### src/rtl/signal_pkg.sv
// Shared definitions for the approach-warning signal beacon: phase encodings,
// field widths and small helpers used by the phase sequencer.
package signal_pkg;

    localparam int FRAME_BITS = 8;
    localparam int TIME_W     = 6;

    typedef enum logic [1:0] {
        IDLE   = 2'd0,
        GREEN  = 2'd1,
        YELLOW = 2'd2,
        RED    = 2'd3
    } phase_e;

    // A zero duration would never count down, so it is treated as one second.
    function automatic logic [TIME_W-1:0] load_time(input logic [TIME_W-1:0] t);
        return (t == '0) ? TIME_W'(1) : t;
    endfunction

    function automatic phase_e next_phase(input phase_e p);
        case (p)
            GREEN:   return YELLOW;
            YELLOW:  return RED;
            default: return GREEN;
        endcase
    endfunction

endpackage

### src/rtl/uart_tx_byte.sv
// 8N1 serial transmitter: start bit, eight data bits LSB first, stop bit.
// A new frame may be accepted on the last stop-bit cycle for back-to-back output.
module uart_tx_byte
    import signal_pkg::*;
#(
    parameter int CLK_PER_BIT = 434
) (
    input  logic                  clock,
    input  logic                  reset,
    input  logic                  start_i,
    input  logic [FRAME_BITS-1:0] data_i,
    output logic                  ready_o,
    output logic                  tx_o,
    output logic                  busy_o
);

    localparam int              CNT_W    = $clog2(CLK_PER_BIT);
    localparam logic [CNT_W-1:0] CNT_MAX = CNT_W'(CLK_PER_BIT - 1);
    localparam int              SH_W     = FRAME_BITS + 2;
    localparam logic [3:0]      LAST_IDX = 4'(SH_W - 1);

    logic [CNT_W-1:0] cnt_q, cnt_d;
    logic [3:0]       idx_q, idx_d;
    logic [SH_W-1:0]  sh_q, sh_d;
    logic             busy_q, busy_d;
    logic             tx_q, tx_d;
    logic             bit_end, frame_end;

    assign bit_end   = busy_q && (cnt_q == CNT_MAX);
    assign frame_end = bit_end && (idx_q == LAST_IDX);
    assign ready_o   = !busy_q || frame_end;

    always_comb begin
        cnt_d  = cnt_q;
        idx_d  = idx_q;
        sh_d   = sh_q;
        busy_d = busy_q;
        if (start_i && ready_o) begin
            busy_d = 1'b1;
            sh_d   = {1'b1, data_i, 1'b0};
            cnt_d  = '0;
            idx_d  = '0;
        end else if (busy_q) begin
            if (bit_end) begin
                cnt_d = '0;
                if (idx_q == LAST_IDX) begin
                    busy_d = 1'b0;
                end else begin
                    idx_d = idx_q + 4'd1;
                    sh_d  = {1'b1, sh_q[SH_W-1:1]};
                end
            end else begin
                cnt_d = cnt_q + 1'b1;
            end
        end
        tx_d = busy_d ? sh_d[0] : 1'b1;
    end

    always_ff @(posedge clock) begin
        if (reset) begin
            cnt_q  <= '0;
            idx_q  <= '0;
            sh_q   <= '1;
            busy_q <= 1'b0;
            tx_q   <= 1'b1;
        end else begin
            cnt_q  <= cnt_d;
            idx_q  <= idx_d;
            sh_q   <= sh_d;
            busy_q <= busy_d;
            tx_q   <= tx_d;
        end
    end

    assign tx_o   = tx_q;
    assign busy_o = busy_q;

endmodule

### src/rtl/signal_beacon_tx.sv
// Signal-side beacon: sequences GREEN/YELLOW/RED from programmable durations and
// broadcasts the seconds remaining as a parallel strobe and a serial frame.
module signal_beacon_tx
    import signal_pkg::*;
#(
    parameter int CLK_PER_SEC = 50000000,
    parameter int CLK_PER_BIT = 434,
    parameter int RESYNC_SEC  = 5
) (
    input  logic              clock,
    input  logic              reset,
    input  logic              enable,
    input  logic [TIME_W-1:0] green_time,
    input  logic [TIME_W-1:0] yellow_time,
    input  logic [TIME_W-1:0] red_time,
    output logic [1:0]        phase,
    output logic [TIME_W-1:0] remaining,
    output logic              seconds_tick,
    output logic              valid_data,
    output logic [TIME_W-1:0] data_out,
    output logic              tx_serial,
    output logic              tx_busy
);

    localparam int               DIV_W   = $clog2(CLK_PER_SEC);
    localparam logic [DIV_W-1:0] DIV_MAX = DIV_W'(CLK_PER_SEC - 1);
    localparam logic [7:0]       RS_TGT  = 8'(RESYNC_SEC);
    localparam bit               RS_ON   = (RESYNC_SEC != 0);

    phase_e              phase_q, phase_d, nxt;
    logic [TIME_W-1:0]   rem_q, rem_d, entry_t;
    logic [DIV_W-1:0]    div_q, div_d;
    logic [7:0]          sec_q, sec_d, sec_inc;
    logic                tick_q, tick_d;
    logic                vld_q, vld_d;
    logic [TIME_W-1:0]   dout_q, dout_d;

    logic                  pend_vld_q, pend_vld_d;
    logic [FRAME_BITS-1:0] pend_data_q, pend_data_d;
    logic [FRAME_BITS-1:0] post_frame, tx_data;
    logic                  tx_ready, tx_start;

    always_comb begin
        nxt = next_phase(phase_q);
        case (nxt)
            YELLOW:  entry_t = yellow_time;
            RED:     entry_t = red_time;
            default: entry_t = green_time;
        endcase
    end

    always_comb begin
        phase_d = phase_q;
        rem_d   = rem_q;
        div_d   = div_q;
        sec_d   = sec_q;
        tick_d  = 1'b0;
        vld_d   = 1'b0;
        dout_d  = dout_q;
        sec_inc = sec_q + 8'd1;
        if (phase_q == IDLE) begin
            if (enable) begin
                phase_d = nxt;
                rem_d   = load_time(entry_t);
                div_d   = '0;
                sec_d   = '0;
                vld_d   = 1'b1;
                dout_d  = rem_d;
            end
        end else begin
            if (enable) begin
                if (div_q == DIV_MAX) begin
                    div_d  = '0;
                    tick_d = 1'b1;
                end else begin
                    div_d = div_q + 1'b1;
                end
            end
            // A tick is only ever raised while enabled, so it is always consumed
            // to keep the broadcast countdown in step with the receiver.
            if (tick_q) begin
                if (rem_q > TIME_W'(1)) begin
                    rem_d = rem_q - 1'b1;
                    if (RS_ON && (sec_inc == RS_TGT)) begin
                        sec_d  = '0;
                        vld_d  = 1'b1;
                        dout_d = rem_d;
                    end else begin
                        sec_d = sec_inc;
                    end
                end else begin
                    phase_d = nxt;
                    rem_d   = load_time(entry_t);
                    sec_d   = '0;
                    vld_d   = 1'b1;
                    dout_d  = rem_d;
                end
            end
        end
    end

    always_ff @(posedge clock) begin
        if (reset) begin
            phase_q <= IDLE;
            rem_q   <= '0;
            div_q   <= '0;
            sec_q   <= '0;
            tick_q  <= 1'b0;
            vld_q   <= 1'b0;
            dout_q  <= '0;
        end else begin
            phase_q <= phase_d;
            rem_q   <= rem_d;
            div_q   <= div_d;
            sec_q   <= sec_d;
            tick_q  <= tick_d;
            vld_q   <= vld_d;
            dout_q  <= dout_d;
        end
    end

    // A broadcast posts a frame; a busy line parks it, keeping only the latest.
    assign post_frame = {phase_q, rem_q};
    assign tx_start   = tx_ready && (vld_q || pend_vld_q);
    assign tx_data    = vld_q ? post_frame : pend_data_q;

    always_comb begin
        pend_vld_d  = pend_vld_q;
        pend_data_d = pend_data_q;
        if (vld_q && !tx_ready) begin
            pend_vld_d  = 1'b1;
            pend_data_d = post_frame;
        end else if (tx_start) begin
            pend_vld_d = 1'b0;
        end
    end

    always_ff @(posedge clock) begin
        if (reset) begin
            pend_vld_q  <= 1'b0;
            pend_data_q <= '0;
        end else begin
            pend_vld_q  <= pend_vld_d;
            pend_data_q <= pend_data_d;
        end
    end

    uart_tx_byte #(
        .CLK_PER_BIT(CLK_PER_BIT)
    ) u_uart (
        .clock  (clock),
        .reset  (reset),
        .start_i(tx_start),
        .data_i (tx_data),
        .ready_o(tx_ready),
        .tx_o   (tx_serial),
        .busy_o (tx_busy)
    );

    assign phase        = phase_q;
    assign remaining    = rem_q;
    assign seconds_tick = tick_q;
    assign valid_data   = vld_q;
    assign data_out     = dout_q;

endmodule

### config.mk
export PLATFORM = asap7
export DESIGN_NAME = signal_beacon_tx
export DESIGN_NICKNAME = d
export VERILOG_FILES = /design/src/rtl/signal_pkg.sv /design/src/rtl/uart_tx_byte.sv /design/src/rtl/signal_beacon_tx.sv
export SDC_FILE = /design/constraint.sdc
export NUM_CORES = 1
export LEC_CHECK = 0
export ABC_AREA = 1
export BUFFER_PORTS_ARGS = -buffer_cell BUFx2_ASAP7_75t_R
export CAP_MARGIN = 30
export CORE_MARGIN = 1
export CORE_UTILIZATION = 40
export CORNER = TC
export CTS_CLUSTER_DIAMETER = 50
export CTS_CLUSTER_SIZE = 25
export DETAILED_ROUTE_END_ITERATION = 10
export HOLD_SLACK_MARGIN = 12.0
export SLEW_MARGIN = 15
export SYNTH_ARGS = -nofsm -noshare
export SYNTH_HDL_FRONTEND = slang
export SYNTH_SLANG_ARGS = --single-unit
export TNS_END_PERCENT = 100
### constraint.sdc
# times in ps, capacitances in fF
create_clock -name clock -period 365 [get_ports clock]
set_input_delay 73 -clock clock [delete_from_list [all_inputs] [get_ports clock]]
set_output_delay 73 -clock clock [all_outputs]
set_load 3 [all_outputs]
==> results, run 1 <==
- The die is 15.6 um wide.
- Dividing the detail-routed wire length by the instance count gives 1.67 um.
- The number of buffers on the longest clock path is 2.
- For the final database, setup skew stands at 5.29 ps.
- Counting distinct cell types in the post-synthesis netlist gives 33.
- After detailed routing, the M3 layer carries 613 um of wire.
- The sequential fraction of design power is 0.356.
- Adding up every negative setup slack in the final design gives 0 ps.
- Counting every net in the synthesized netlist gives 638.
- After clock tree synthesis, the repair step resized 0 gates.
- The count of H-tree levels built during CTS is 3.
- The total length of routed wires is 1270 um.
- Across all hold checks on the routed design, the worst slack comes to 32.1 ps.
- The mean instance size in the synthesized netlist is 0.120 um^2.
- The clock drives 83 sinks.
- For this run, global-route usage on M3 was measured as 0.130.
- Once detailed placement completed, the half-perimeter wirelength came to 979 um.
- The worst-case vdd ir drop is 3.73 mV.
- For this run, the number of Yosys warnings is 1.
- The kind of start point of the critical path is a register.
- The max capacitance violation total is 0.
- For this design, the CTS-stage hold fixing added 0 buffers.
- The routed layout has 4893 vias.
- The net total in the final layout is 676.
- The number of failing setup endpoints in the final timing report is 0.
- For this run, the total global-route usage over all layers was measured as 0.0653.
- Ranked by total cell area, the synthesized netlist is headed by DFFHQNx1_ASAP7_75t_R, NOR2x1_ASAP7_75t_R, NAND2x1_ASAP7_75t_R.
- In the layout the commonest cells are INVx1_ASAP7_75t_R, DFFHQNx1_ASAP7_75t_R, NOR2x1_ASAP7_75t_R.
- The cell row count is 50.
- The part of the Yosys area used for sequential elements is 0.326.
- The flow ran to the end, and the final reports show no timing, DRC or antenna violations.
- The global-route wire length before repair is 2120 um.
- In the final layout, the share of cells above drive strength 1 is 0.255.
- Counting flops with an async set or reset pin after synthesis yields a share of 0.
- The launch instance of the worst register-to-register path is phase[0]$_SDFFE_PP0P_.
- The detail route stage leaves a number of antenna-violating nets equal to 0.
- The internal power is 607 uW.
- The detailed router finished its first iteration with 93 violations.
- The category of the worst setup path capture point is a primary output.
- The share of the synthesized area in the top cell type is 0.326.
- The launch point of the critical path is phase[0]$_SDFFE_PP0P_.
- Clock latency on the worst-skew pair, taken at its later pin, is 66 ps.
- The leakage dissipation is 68.9 nW.
- From bottom edge to top edge, the die measures 15.6 um.
- 39 I/O pins were placed.
- In the finished design, the share of the clock period the worst path needs comes to 0.816.
- The biggest area contributor in the post-synthesis netlist is DFFHQNx1_ASAP7_75t_R.
- Counting every instance in the synthesized netlist gives 617.
- The remaining routing DRC violations is 0.
- Of the total power, the clock network draws 0.171.
- For this run, global-route usage on M4 was measured as 0.0221.
- The clock tree from TritonCTS is built.
- The pin count of the biggest net entering global routing is 28.
- The first-pass detailed-route iteration total is 3.
- The post-CTS setup repair buffer count is 0.
- The cell sitting at the root of the clock tree is a BUFx4_ASAP7_75t_R.
- The count of final max-slew check failures came to 0.
- The worst hold path belongs to the class primary input to register.
- The routability congestion estimate is 0.564.
- 0 antenna diodes ended up in the layout.
- The initial utilization of the core area, before any placement, comes to 0.405.
- The number of buffers created by CTS is 9.
- The M2 wire length is 556 um.
- The remaining max-slew budget at the tightest pin is 0.739.
- The floorplan step defined a die boundary enclosing 244 um^2.
- The final hold violation count is 0.
- For this run, the leading register cell type out of synthesis is DFFHQNx1_ASAP7_75t_R.
- The area added between synthesis and finish is 8.81%.
- Clock-pin slew was measured on the worst setup and hold paths at 29 ps.
- For the finished layout, the period the worst path requires is 298 ps.
- Derived from the worst setup path, the maximum achievable clock frequency is 3360 MHz.
- For this design the ratio of total power to cell area is 13200 mW/mm^2.
- The total area inside the core boundary comes to 183 um^2.
- Wire segments on M4 add up to 61 um in the final route.
- The commonest non-fill, non-tap cell in the layout is INVx1_ASAP7_75t_R.
- Of the total power, the share spent switching nets is 0.428.
- The global-route M2 utilization is 0.151.
- The detailed-route vias per instance is 6.44.
- The via count of the first global-routing pass is 4691.
- The worst setup path is of the register to primary output kind.
- The arrival time at the worst endpoint is 225 ps.
- The synthesized design contains 83 register bits.
- The logic gate share of total power is 0.473.
- The maximum fanout encountered on the critical timing path is 5.
- The critical path data required time is 292 ps.
- Summing every instance area after synthesis gives 74.1 um^2.
- The worst hold path startpoint is reset.
- M2 is the most crowded layer.
- The count of buffers added on input and output ports is 38.
- The transition time at the pin with the least slew margin is 83.6 ps.
- Setup repair after global routing left no endpoint under its margin.
- The global-route congestion overflow total is 0.
- In this run the power spent charging and discharging nets is 455 uW.
==> cell usage after synthesis (4+ instances only) <==
library cell and instances:
AO21x1_ASAP7_75t_R 23, AOI22x1_ASAP7_75t_R 5, NOR2x2_ASAP7_75t_R 7, NAND2x1_ASAP7_75t_R 63, NAND3x1_ASAP7_75t_R 24, OR3x1_ASAP7_75t_R 9
DFFHQNx1_ASAP7_75t_R 83, OR2x2_ASAP7_75t_R 4, OAI21x1_ASAP7_75t_R 25, NOR3x1_ASAP7_75t_R 5, AND4x1_ASAP7_75t_R 4, BUFx2_ASAP7_75t_R 12
OR4x1_ASAP7_75t_R 8, NOR2x1_ASAP7_75t_R 67, OA21x2_ASAP7_75t_R 36, AOI21x1_ASAP7_75t_R 42, INVx2_ASAP7_75t_R 6, AND3x1_ASAP7_75t_R 39
INVx1_ASAP7_75t_R 90, AND2x2_ASAP7_75t_R 28, XOR2x2_ASAP7_75t_R 12
==> cell type report <==
cell class	instances	area [um^2]
Multi-Input combinational cell	417	43.8
Clock inverter	5	0.394
Tap cell	100	2.92
Fill cell	969	102
Clock buffer	11	1.47
Sequential cell	83	24.2
Inverter	97	4.36
Timing Repair Buffer	47	3.56
==> path summary, 6_finish.rpt <==
check / to / slack, ps / cells past startpoint
max: phase[0] / 67 / 3
max reg2reg: data_out[0]$_SDFFE_PP0P_ / 77 / 10
min reg2reg: div_q[14]$_SDFFE_PP0P_ / 57 / 1
min: data_out[3]$_SDFFE_PP0P_ / 32 / 2
==> cell families (layout without fill, tap and decap cells) <==
group / Yosys count / after routing / share of synthesized area
xor gates and xnor gates: 13 / 13 / 0.0281
and+or+nand+nor: 267 / 267 / 0.358
AOI/OAI and AO/OA: 137 / 137 / 0.204
DFF: 83 / 83 / 0.326
buffers and inverters: 117 / 160 / 0.0832
==> registers in the layout, indices dropped and copies added, names as in the netlist <==
register	cells
div_q	26
u_uart.cnt_q	9
u_uart.sh_q	9
pend_data_q	8
sec_q	8
data_out	6
remaining	6
u_uart.idx_q	4
phase	2
pend_vld_q	1
seconds_tick	1
u_uart.busy_o	1
u_uart.tx_o	1
valid_data	1
==> worst max-delay path, cell delays in order (launching register included) <==
cell and delay (ps):
DFFHQNx1_ASAP7_75t_R 75, BUFx3_ASAP7_75t_R 37, INVx2_ASAP7_75t_R 18, BUFx2_ASAP7_75t_R 27
==> power by group through the flow <==
stage	sequential (mW)	combinational [mW]	clock [mW]
floorplan	0.380	0.445	0
global placement	0.390	0.502	0
detailed placement	0.390	0.504	0
CTS	0.378	0.506	0.186
global route	0.381	0.529	0.194
finish	0.378	0.502	0.182
==> per-layer routing <==
layer | share of wire | up-vias
M1 | - | 2069
M2 | 0.44 | 2638
M3 | 0.48 | 145
M4 | 0.048 | 41
M5 | 0.028 | 0
M6 | 0 | 0
M7 | 0 | -
==> metrics by stage <==
step | util | setup slack, ps | std cells | power, mW | instance area, um^2
6_report | 0.441 | 67.2 | 760 | 1.06 | 80.7
5_1_grt | 0.441 | 56.9 | 760 | 1.10 | 80.7
4_1_cts | 0.441 | 65.3 | 760 | 1.07 | 80.7
3_5_place_dp | 0.431 | 67.3 | 744 | 0.895 | 78.8
3_3_place_gp | 0.431 | 71.2 | 744 | 0.892 | 78.8
2_1_floorplan | - | 92.1 | 617 | 0.824 | 74.1
No activity file was read; power rests on OpenSTA's default activity.
==> run 2, diff against run 1 <==
Clock period 365 ps to 270 ps, I/O delays scaled along.
==> run 2 against run 1 <==
  * The run now ends with negative setup slack unresolved
  * Sequential power increased by 31%
  * Clock skew fell by 1.0 ps
  * Die area unchanged
  * Sequential share of layout area decreased by 2.5 points
==> results, run 2 (same netlist as run 1, synthesis figures left out) <==
- For this design the ratio of total power to cell area is 17800 mW/mm^2.
- Setup violations remaining at the end of the flow were counted as 1.
- The remaining routing DRC violations is 0.
- The final hold violation count is 0.
- In this run the vertical extent of the chip is 15.6 um.
- Counting the buffers created by CTS gives 9.
- The worst-case vdd ir drop is 6.62 mV.
- The critical path is of the register to register type.
- The cell row count is 50.
- The clock tree from TritonCTS is built.
- Dividing the final minimum period by the clock period gives 1.00.
- Setup repair after global routing could not meet its margin everywhere.
- 0 antenna diodes ended up in the layout.
- The maximum clock rate is 3700 MHz.
- The number of clock sinks is 83.
- Data on the critical path is required at its endpoint by 324 ps.
- Dividing the detail-routed via count by the number of cells gives 6.28.
- The count of final max-slew check failures was 0.
- The number of buffers inserted by port buffering is 38.
- The number of filler cells placed in the layout is 955.
- In the final layout, the share of cells above drive strength 1 is 0.333.
- For flop-to-flop paths, the worst setup slack is -0.2 ps.
- At the pin with the least slew margin, the transition time is 81.7 ps.
- The global-route usage over all layers is 0.0702.
- The number of routed nets with antenna violations is 0.
- In the final layout, the registers with the most flip-flops are div_q (26), u_uart.cnt_q (9), u_uart.sh_q (9).
- The I/O pin count is 39.
- In this run the deepest clock path goes through 2 buffers.
- The flow ran to the end, but the final reports show violations.
- The final reports fail on negative setup slack.
- The category of the worst setup path capture point is a register.
- The library cell used as clock root buffer is BUFx4_ASAP7_75t_R.
- The first routing iteration left 78 violations.
- The tightest min-delay check is of the primary input to register type.
- The worst hold slack is 29.0 ps.
- The worst-skew pair later-pin latency is 66 ps.
- Along the worst path, the maximum fanout reaches 5.
- The clock transition at the registers of the reported paths is 28 ps.
- The H-tree was split into 3 levels.
- Measured along the x axis, the die boundary spans 15.6 um.
- The global-route congestion overflow total is 0.
- The total length of routed wires is 1350 um.
- Counting flops per register, the top entry is div_q.
- Measured against its own limit, the worst slew margin works out to 0.745.
- The net total in the final layout is 745.
- The number of flip-flops in the largest register is 26.
- The area added between synthesis and finish is 18.6%.
- The commonest non-fill, non-tap cell in the layout is INVx1_ASAP7_75t_R.
- The sequential standard cell area is 24.2 um^2.
- The initial standard-cell utilization of the core is 0.405.
- The leakage dissipation is 83.8 nW.
- Entering global routing, the biggest net connects 21 pins.
- Dividing the detail-routed wire length by the instance count gives 1.63 um.
- The final cell utilization of the core is 0.480.
- Once routing completed, OpenROAD measured the worst setup slack at -0.234 ps.
- Max-cap violations in this run came to 0.
- The first-pass detailed-route iteration total is 2.
- STA puts the critical path data arrival time at 324 ps.
- The kind of start point of the critical path is a register.
- The HPWL reported at the end of detailed placement is 1080 um.
- The via count of the first global-routing pass is 5047.
- The overall die area is 244 um^2.
- The routed layout has 5203 vias.
- The routed design could run at a clock period as short as 270 ps.
- The global-route wire length before repair is 2270 um.
- The core region is 183 um^2.
- The worst setup slack before clock tree synthesis is -7.63 ps.
- Routability-driven placement finished with a final weighted congestion of 0.568.
- The post-route clock skew is 4.29 ps.
- The top cell types in the final layout, fill and taps aside, are INVx1_ASAP7_75t_R, DFFHQNx1_ASAP7_75t_R, BUFx3_ASAP7_75t_R.
- The multi-input combinational cells in the finished layout cover a total of 44.0 um^2.
[run 2: changes by cell type in the layout (fill, tap and decap cells not counted), sizes merged]
cell and delta:
INV -1, BUF +70
[run 2: final timing paths]
path,endpoint,cells past startpoint,startpoint
setup / recovery,data_out[2]$_SDFFE_PP0P_,9,sec_q[1]$_SDFFE_PP0P_
setup reg to reg,data_out[2]$_SDFFE_PP0P_,9,sec_q[1]$_SDFFE_PP0P_
hold / removal,data_out[3]$_SDFFE_PP0P_,3,reset
hold reg to reg,div_q[14]$_SDFFE_PP0P_,1,div_q[14]$_SDFFE_PP0P_
[run 2: timing repair]
action                                  4_1_cts  5_1_grt
gates resized for setup                       3        8
setup buffers                                 2        4
pin swaps                                     2       11
endpoints found under the setup margin        7       20
endpoints found under the hold margin         0        0
hold buffers                                  0        0
[run 2: critical path: stages (launching register included)]
cell and delay, ps:
DFFHQNx1_ASAP7_75t_R 71, NOR2x2_ASAP7_75t_R 29, NAND3x1_ASAP7_75t_R 21, XOR2x2_ASAP7_75t_R 41, BUFx3_ASAP7_75t_R 19, NAND3x1_ASAP7_75t_R 11, OAI21x1_ASAP7_75t_R 16, BUFx6f_ASAP7_75t_R 23
NAND3x1_ASAP7_75t_R 12, AOI21x1_ASAP7_75t_R 13
[run 2: cell type report]
class / count / area share
Multi-Input combinational cell: 417 / 0.501
Sequential cell: 83 / 0.275
Timing Repair Buffer: 116 / 0.113
Inverter: 97 / 0.0501
Tap cell: 100 / 0.0332
Clock buffer: 12 / 0.0227
Clock inverter: 4 / 0.00464
[run 2: metrics by stage]
stage / power, mW / std cells / area, um^2 / setup TNS [ps]
after global placement: 1.26 / 807 / 84.5 / -0.703
after CTS: 1.57 / 825 / 87.3 / -1.38
after global routing: 1.62 / 829 / 87.9 / -95.2
after floorplan: 1.11 / 617 / 74.1 / -5.77
after detailed placement: 1.27 / 807 / 84.5 / -32.5
final: 1.57 / 829 / 87.9 / -0.234
[run 2: power breakdown]
group | internal (mW) | total, mW | switching [mW]
registers | 0.459 | 0.494 | 0.0348
clock network | 0.158 | 0.300 | 0.142
logic | 0.306 | 0.774 | 0.468
[run 2: layer usage]
layer	track usage	vias to the layer above	wire (um)
M4	0.0180	45	58
M7	0	-	0
M3	0.143	156	663
M5	0.0191	0	47
M1	-	2207	-
M2	0.161	2795	579
M6	0	0	0
==> run 3, diff against run 2 <==
Settings changed: ABC_AREA 1 to not set, SLEW_MARGIN 15 to 40.
==> run 3 against run 2 <==
  * The run still ends with negative setup slack unresolved
  * Non-clock buffer count grew 18
  * Via count down 6.7%
  * Total power down 42%
  * Synthesized cell count is 19% lower
  * Die area decreased by 13%
  * Combinational power down 65%
  * Worst setup slack worse by 32 ps
  * Sequential share of layout area up 3.1 points
  * Area after synthesis fell by 15%
  * Largest cell class unchanged
  * Highest routed layer unchanged
==> results, run 3 <==
- For the worst-skew pair, the clock arrives at the later sink with an insertion delay of 66 ps.
- By area the synthesized netlist is led by DFFHQNx1_ASAP7_75t_R, NAND2x1_ASAP7_75t_R, AO21x1_ASAP7_75t_R.
- The number of filler cells placed in the layout is 825.
- After synthesis, the most frequently instantiated cells are DFFHQNx1_ASAP7_75t_R, INVx1_ASAP7_75t_R, NAND2x1_ASAP7_75t_R, AO21x1_ASAP7_75t_R, BUFx2_ASAP7_75t_R.
- For this run, the number of Yosys warnings is 1.
- The global-route congestion overflow total is 0.
- The number of diodes added for antenna fixing is 0.
- For the worst setup path, the data required time is 327 ps.
- On the final layout, the worst hold slack is 27.1 ps.
- Counting instances, the worst hold path has a depth of 3.
- The synthesized net count is 522.
- The arrival time at the worst endpoint is 359 ps.
- The worst-case vdd ir drop is 3.61 mV.
- Entering global routing, the biggest net connects 28 pins.
- The register with the most flip-flops in the layout has 26 of them.
- Counting every sink on the clock net gives 83.
- The share of the synthesized area in the top cell type is 0.383.
- Dividing the final minimum period by the clock period gives 1.12.
- The overall die area is 212 um^2.
- The net total in the final layout is 643.
- The slack of the worst reg-to-reg path is -33 ps.
- Counting along the longest clock path gives a buffer depth of 2.
- Along the worst path, the maximum fanout reaches 4.
- The share of synthesized flip-flops with an asynchronous set or reset is 0.
- The cell row count is 46.
- The sum of internal, switching and leakage power is 916 uW.
- After detailed routing, the average wire length per cell comes to 1.75 um.
- The area added between synthesis and finish is 24.9%.
- The I/O pin count is 39.
- Leaving out fill and tap cells, the most frequent cell in the layout is BUFx3_ASAP7_75t_R.
- Setup repair after global routing could not meet its margin everywhere.
- The number of buffers inserted by port buffering is 38.
- From left edge to right edge, the die measures 14.6 um.
- The flow ran to the end, but the final reports show violations.
- Setup violations remaining at the end of the flow were counted as 17.
- The tool flagged a number of max-cap violations equal to 0.
- The via count of the first global-routing pass is 4497.
- After detailed routing, the total wire length is 1260 um.
- The clock tree from TritonCTS is built.
- At the pin with the least slew margin, the transition time is 52.3 ps.
- Summing all non-filler instances in the final layout gives an area of 79.0 um^2.
- The pre-antenna-repair detailed-routing pass consisted of 4 iterations.
- The die outline height is 14.6 um.
- The post-synthesis instance area is 63.2 um^2.
- The global-route usage over all layers is 0.0725.
- Of the total power, registers draw 0.464.
- Of the total power, the share spent switching nets is 0.323.
- Of the total power, combinational logic draws 0.295.
- The checks that failed: negative setup slack.
- For the worst flop-to-flop path, the logic depth is 6.
- The post-route clock skew is 5.23 ps.
- The class of the tightest hold or removal check is primary input to register.
- The wire-length estimate of the detail-placed layout is 932 um.
- The final cell utilization of the core is 0.507.
- CTS placed an instance of BUFx4_ASAP7_75t_R at the clock tree root.
- The part of the Yosys area used for sequential elements is 0.383.
- The count of final max-slew check failures is 0.
- The remaining max-slew budget at the tightest pin is 0.837.
- The area inside the core boundary is 156 um^2.
- Counting flops and latches in the post-synthesis netlist gives 83.
- The maximum clock rate is 3310 MHz.
- Cell internal power was estimated by the tool at 620 uW.
- The count of H-tree levels built during CTS is 3.
- The global-route wire length before repair is 2010 um.
- The initial utilization of the core area, before any placement, comes to 0.406.
- The number of buffers created by CTS is 9.
- The register with the most flip-flops in the final layout is div_q.
- After detailed placement, the total cell area comes to 74.1 um^2.
- The top cell types in the final layout, fill and taps aside, are BUFx3_ASAP7_75t_R, DFFHQNx1_ASAP7_75t_R, INVx1_ASAP7_75t_R.
- The via count of the routed design is 4856.
- The worst path setup slack after routing is -32.5 ps.
- The post-synthesis cell count is 501.
- The dominant synthesized flop cell is DFFHQNx1_ASAP7_75t_R.
- The power per unit of standard cell area is 11600 mW/mm^2.
- The remaining routing DRC violations is 0.
- The leakage dissipation is 80.0 nW.
- The detailed router finished its first iteration with 109 violations.
- The critical path is of the register to register type.
- The worst hold path startpoint is reset.
- The detail route stage leaves a number of antenna-violating nets equal to 0.
- The launch point of the critical path is div_q[0]$_SDFFE_PP0P_.
- STA classifies the critical path startpoint as a register.
- The worst setup path is captured at a register.
- The routability congestion estimate is 0.568.
- For this design the total switching power over the nets is 296 uW.
- The clock power share is 0.241.
- The launch instance of the worst register-to-register path is div_q[0]$_SDFFE_PP0P_.
- The clock transition at the registers of the reported paths is 28 ps.
- The most frequent cell after synthesis is DFFHQNx1_ASAP7_75t_R.
- The largest total area in the synthesized netlist belongs to DFFHQNx1_ASAP7_75t_R.
- The clock period minus worst slack is 303 ps.
- The share of layout cells above drive strength 1 is 0.429.
- The number of different library cells used by synthesis comes to 35.
- The mean instance size in the synthesized netlist is 0.126 um^2.
- After detailed routing, the number of vias per cell comes to 6.75.
- The largest registers in the layout are div_q (26), u_uart.cnt_q (9), u_uart.sh_q (9).
- The final hold violation count came to 0.
==> run 3: repair_timing <==
item | in CTS | in global routing
setup endpoints to repair | 34 | 47
gates resized for setup | 6 | 14
cloned | 1 | 1
pin swaps | 8 | 18
setup buffers | 8 | 13
hold buffers | 0 | 0
==> run 3: routing by layer <==
| metal | vias up | global-route usage | wire length (um) |
|---|---|---|---|
| M7 | - | 0 | 0 |
| M6 | 0 | 0 | 0 |
| M5 | 0 | 0.0177 | 35 |
| M4 | 39 | 0.0254 | 84 |
| M3 | 231 | 0.142 | 618 |
| M2 | 2604 | 0.168 | 523 |
| M1 | 1982 | - | - |
==> run 3: critical path, cell delays in order (launching register included) <==
cell,delay (ps)
DFFHQNx1_ASAP7_75t_R,58
OR3x2_ASAP7_75t_R,40
OR4x2_ASAP7_75t_R,43
OR4x2_ASAP7_75t_R,52
OR5x1_ASAP7_75t_R,46
XOR2x2_ASAP7_75t_R,37
AND2x4_ASAP7_75t_R,18
==> run 3: final cells by class <==
cell class	instances	area, um^2	share of cell area
tap	92	2.68	0.0340
clock inverter	4	0.598	0.00757
sequential	83	24.2	0.307
inverter	61	2.74	0.0347
multi-input combinational	333	35.6	0.451
timing repair buffer	134	11.9	0.151
clock buffer	12	1.22	0.0155
==> run 3: through the flow <==
stage,std cells,worst slack [ps],TNS (ps)
2_1_floorplan,501,-54.6,-327
3_3_place_gp,680,-25.9,-213
3_5_place_dp,680,-30.0,-245
4_1_cts,705,-29.6,-251
5_1_grt,719,-39.8,-446
6_report,719,-32.5,-303
==> run 3: power groups by stage <==
stage / sequential (mW) / clock, mW / combinational, mW
2_1_floorplan: 0.440 / 0 / 0.199
3_3_place_gp: 0.441 / 0 / 0.256
3_5_place_dp: 0.441 / 0 / 0.257
4_1_cts: 0.425 / 0.225 / 0.265
6_report: 0.425 / 0.221 / 0.270
5_1_grt: 0.426 / 0.236 / 0.283
==> run 3: cell families after synthesis <==
kind of cell / Yosys count / synth area share
AND/OR/NAND/NOR: 184 / 0.273
XOR/XNOR: 18 / 0.0459
AO/OA/AOI/OAI: 130 / 0.226
buffers and inverters: 86 / 0.0720
flip-flops: 83 / 0.383
==> run 3: path summary, 6_finish.rpt <==
path | to
max | div_q[15]$_SDFFE_PP0P_
min | div_q[19]$_SDFFE_PP0P_
max reg2reg | div_q[15]$_SDFFE_PP0P_
min reg2reg | data_out[3]$_SDFFE_PP0P_
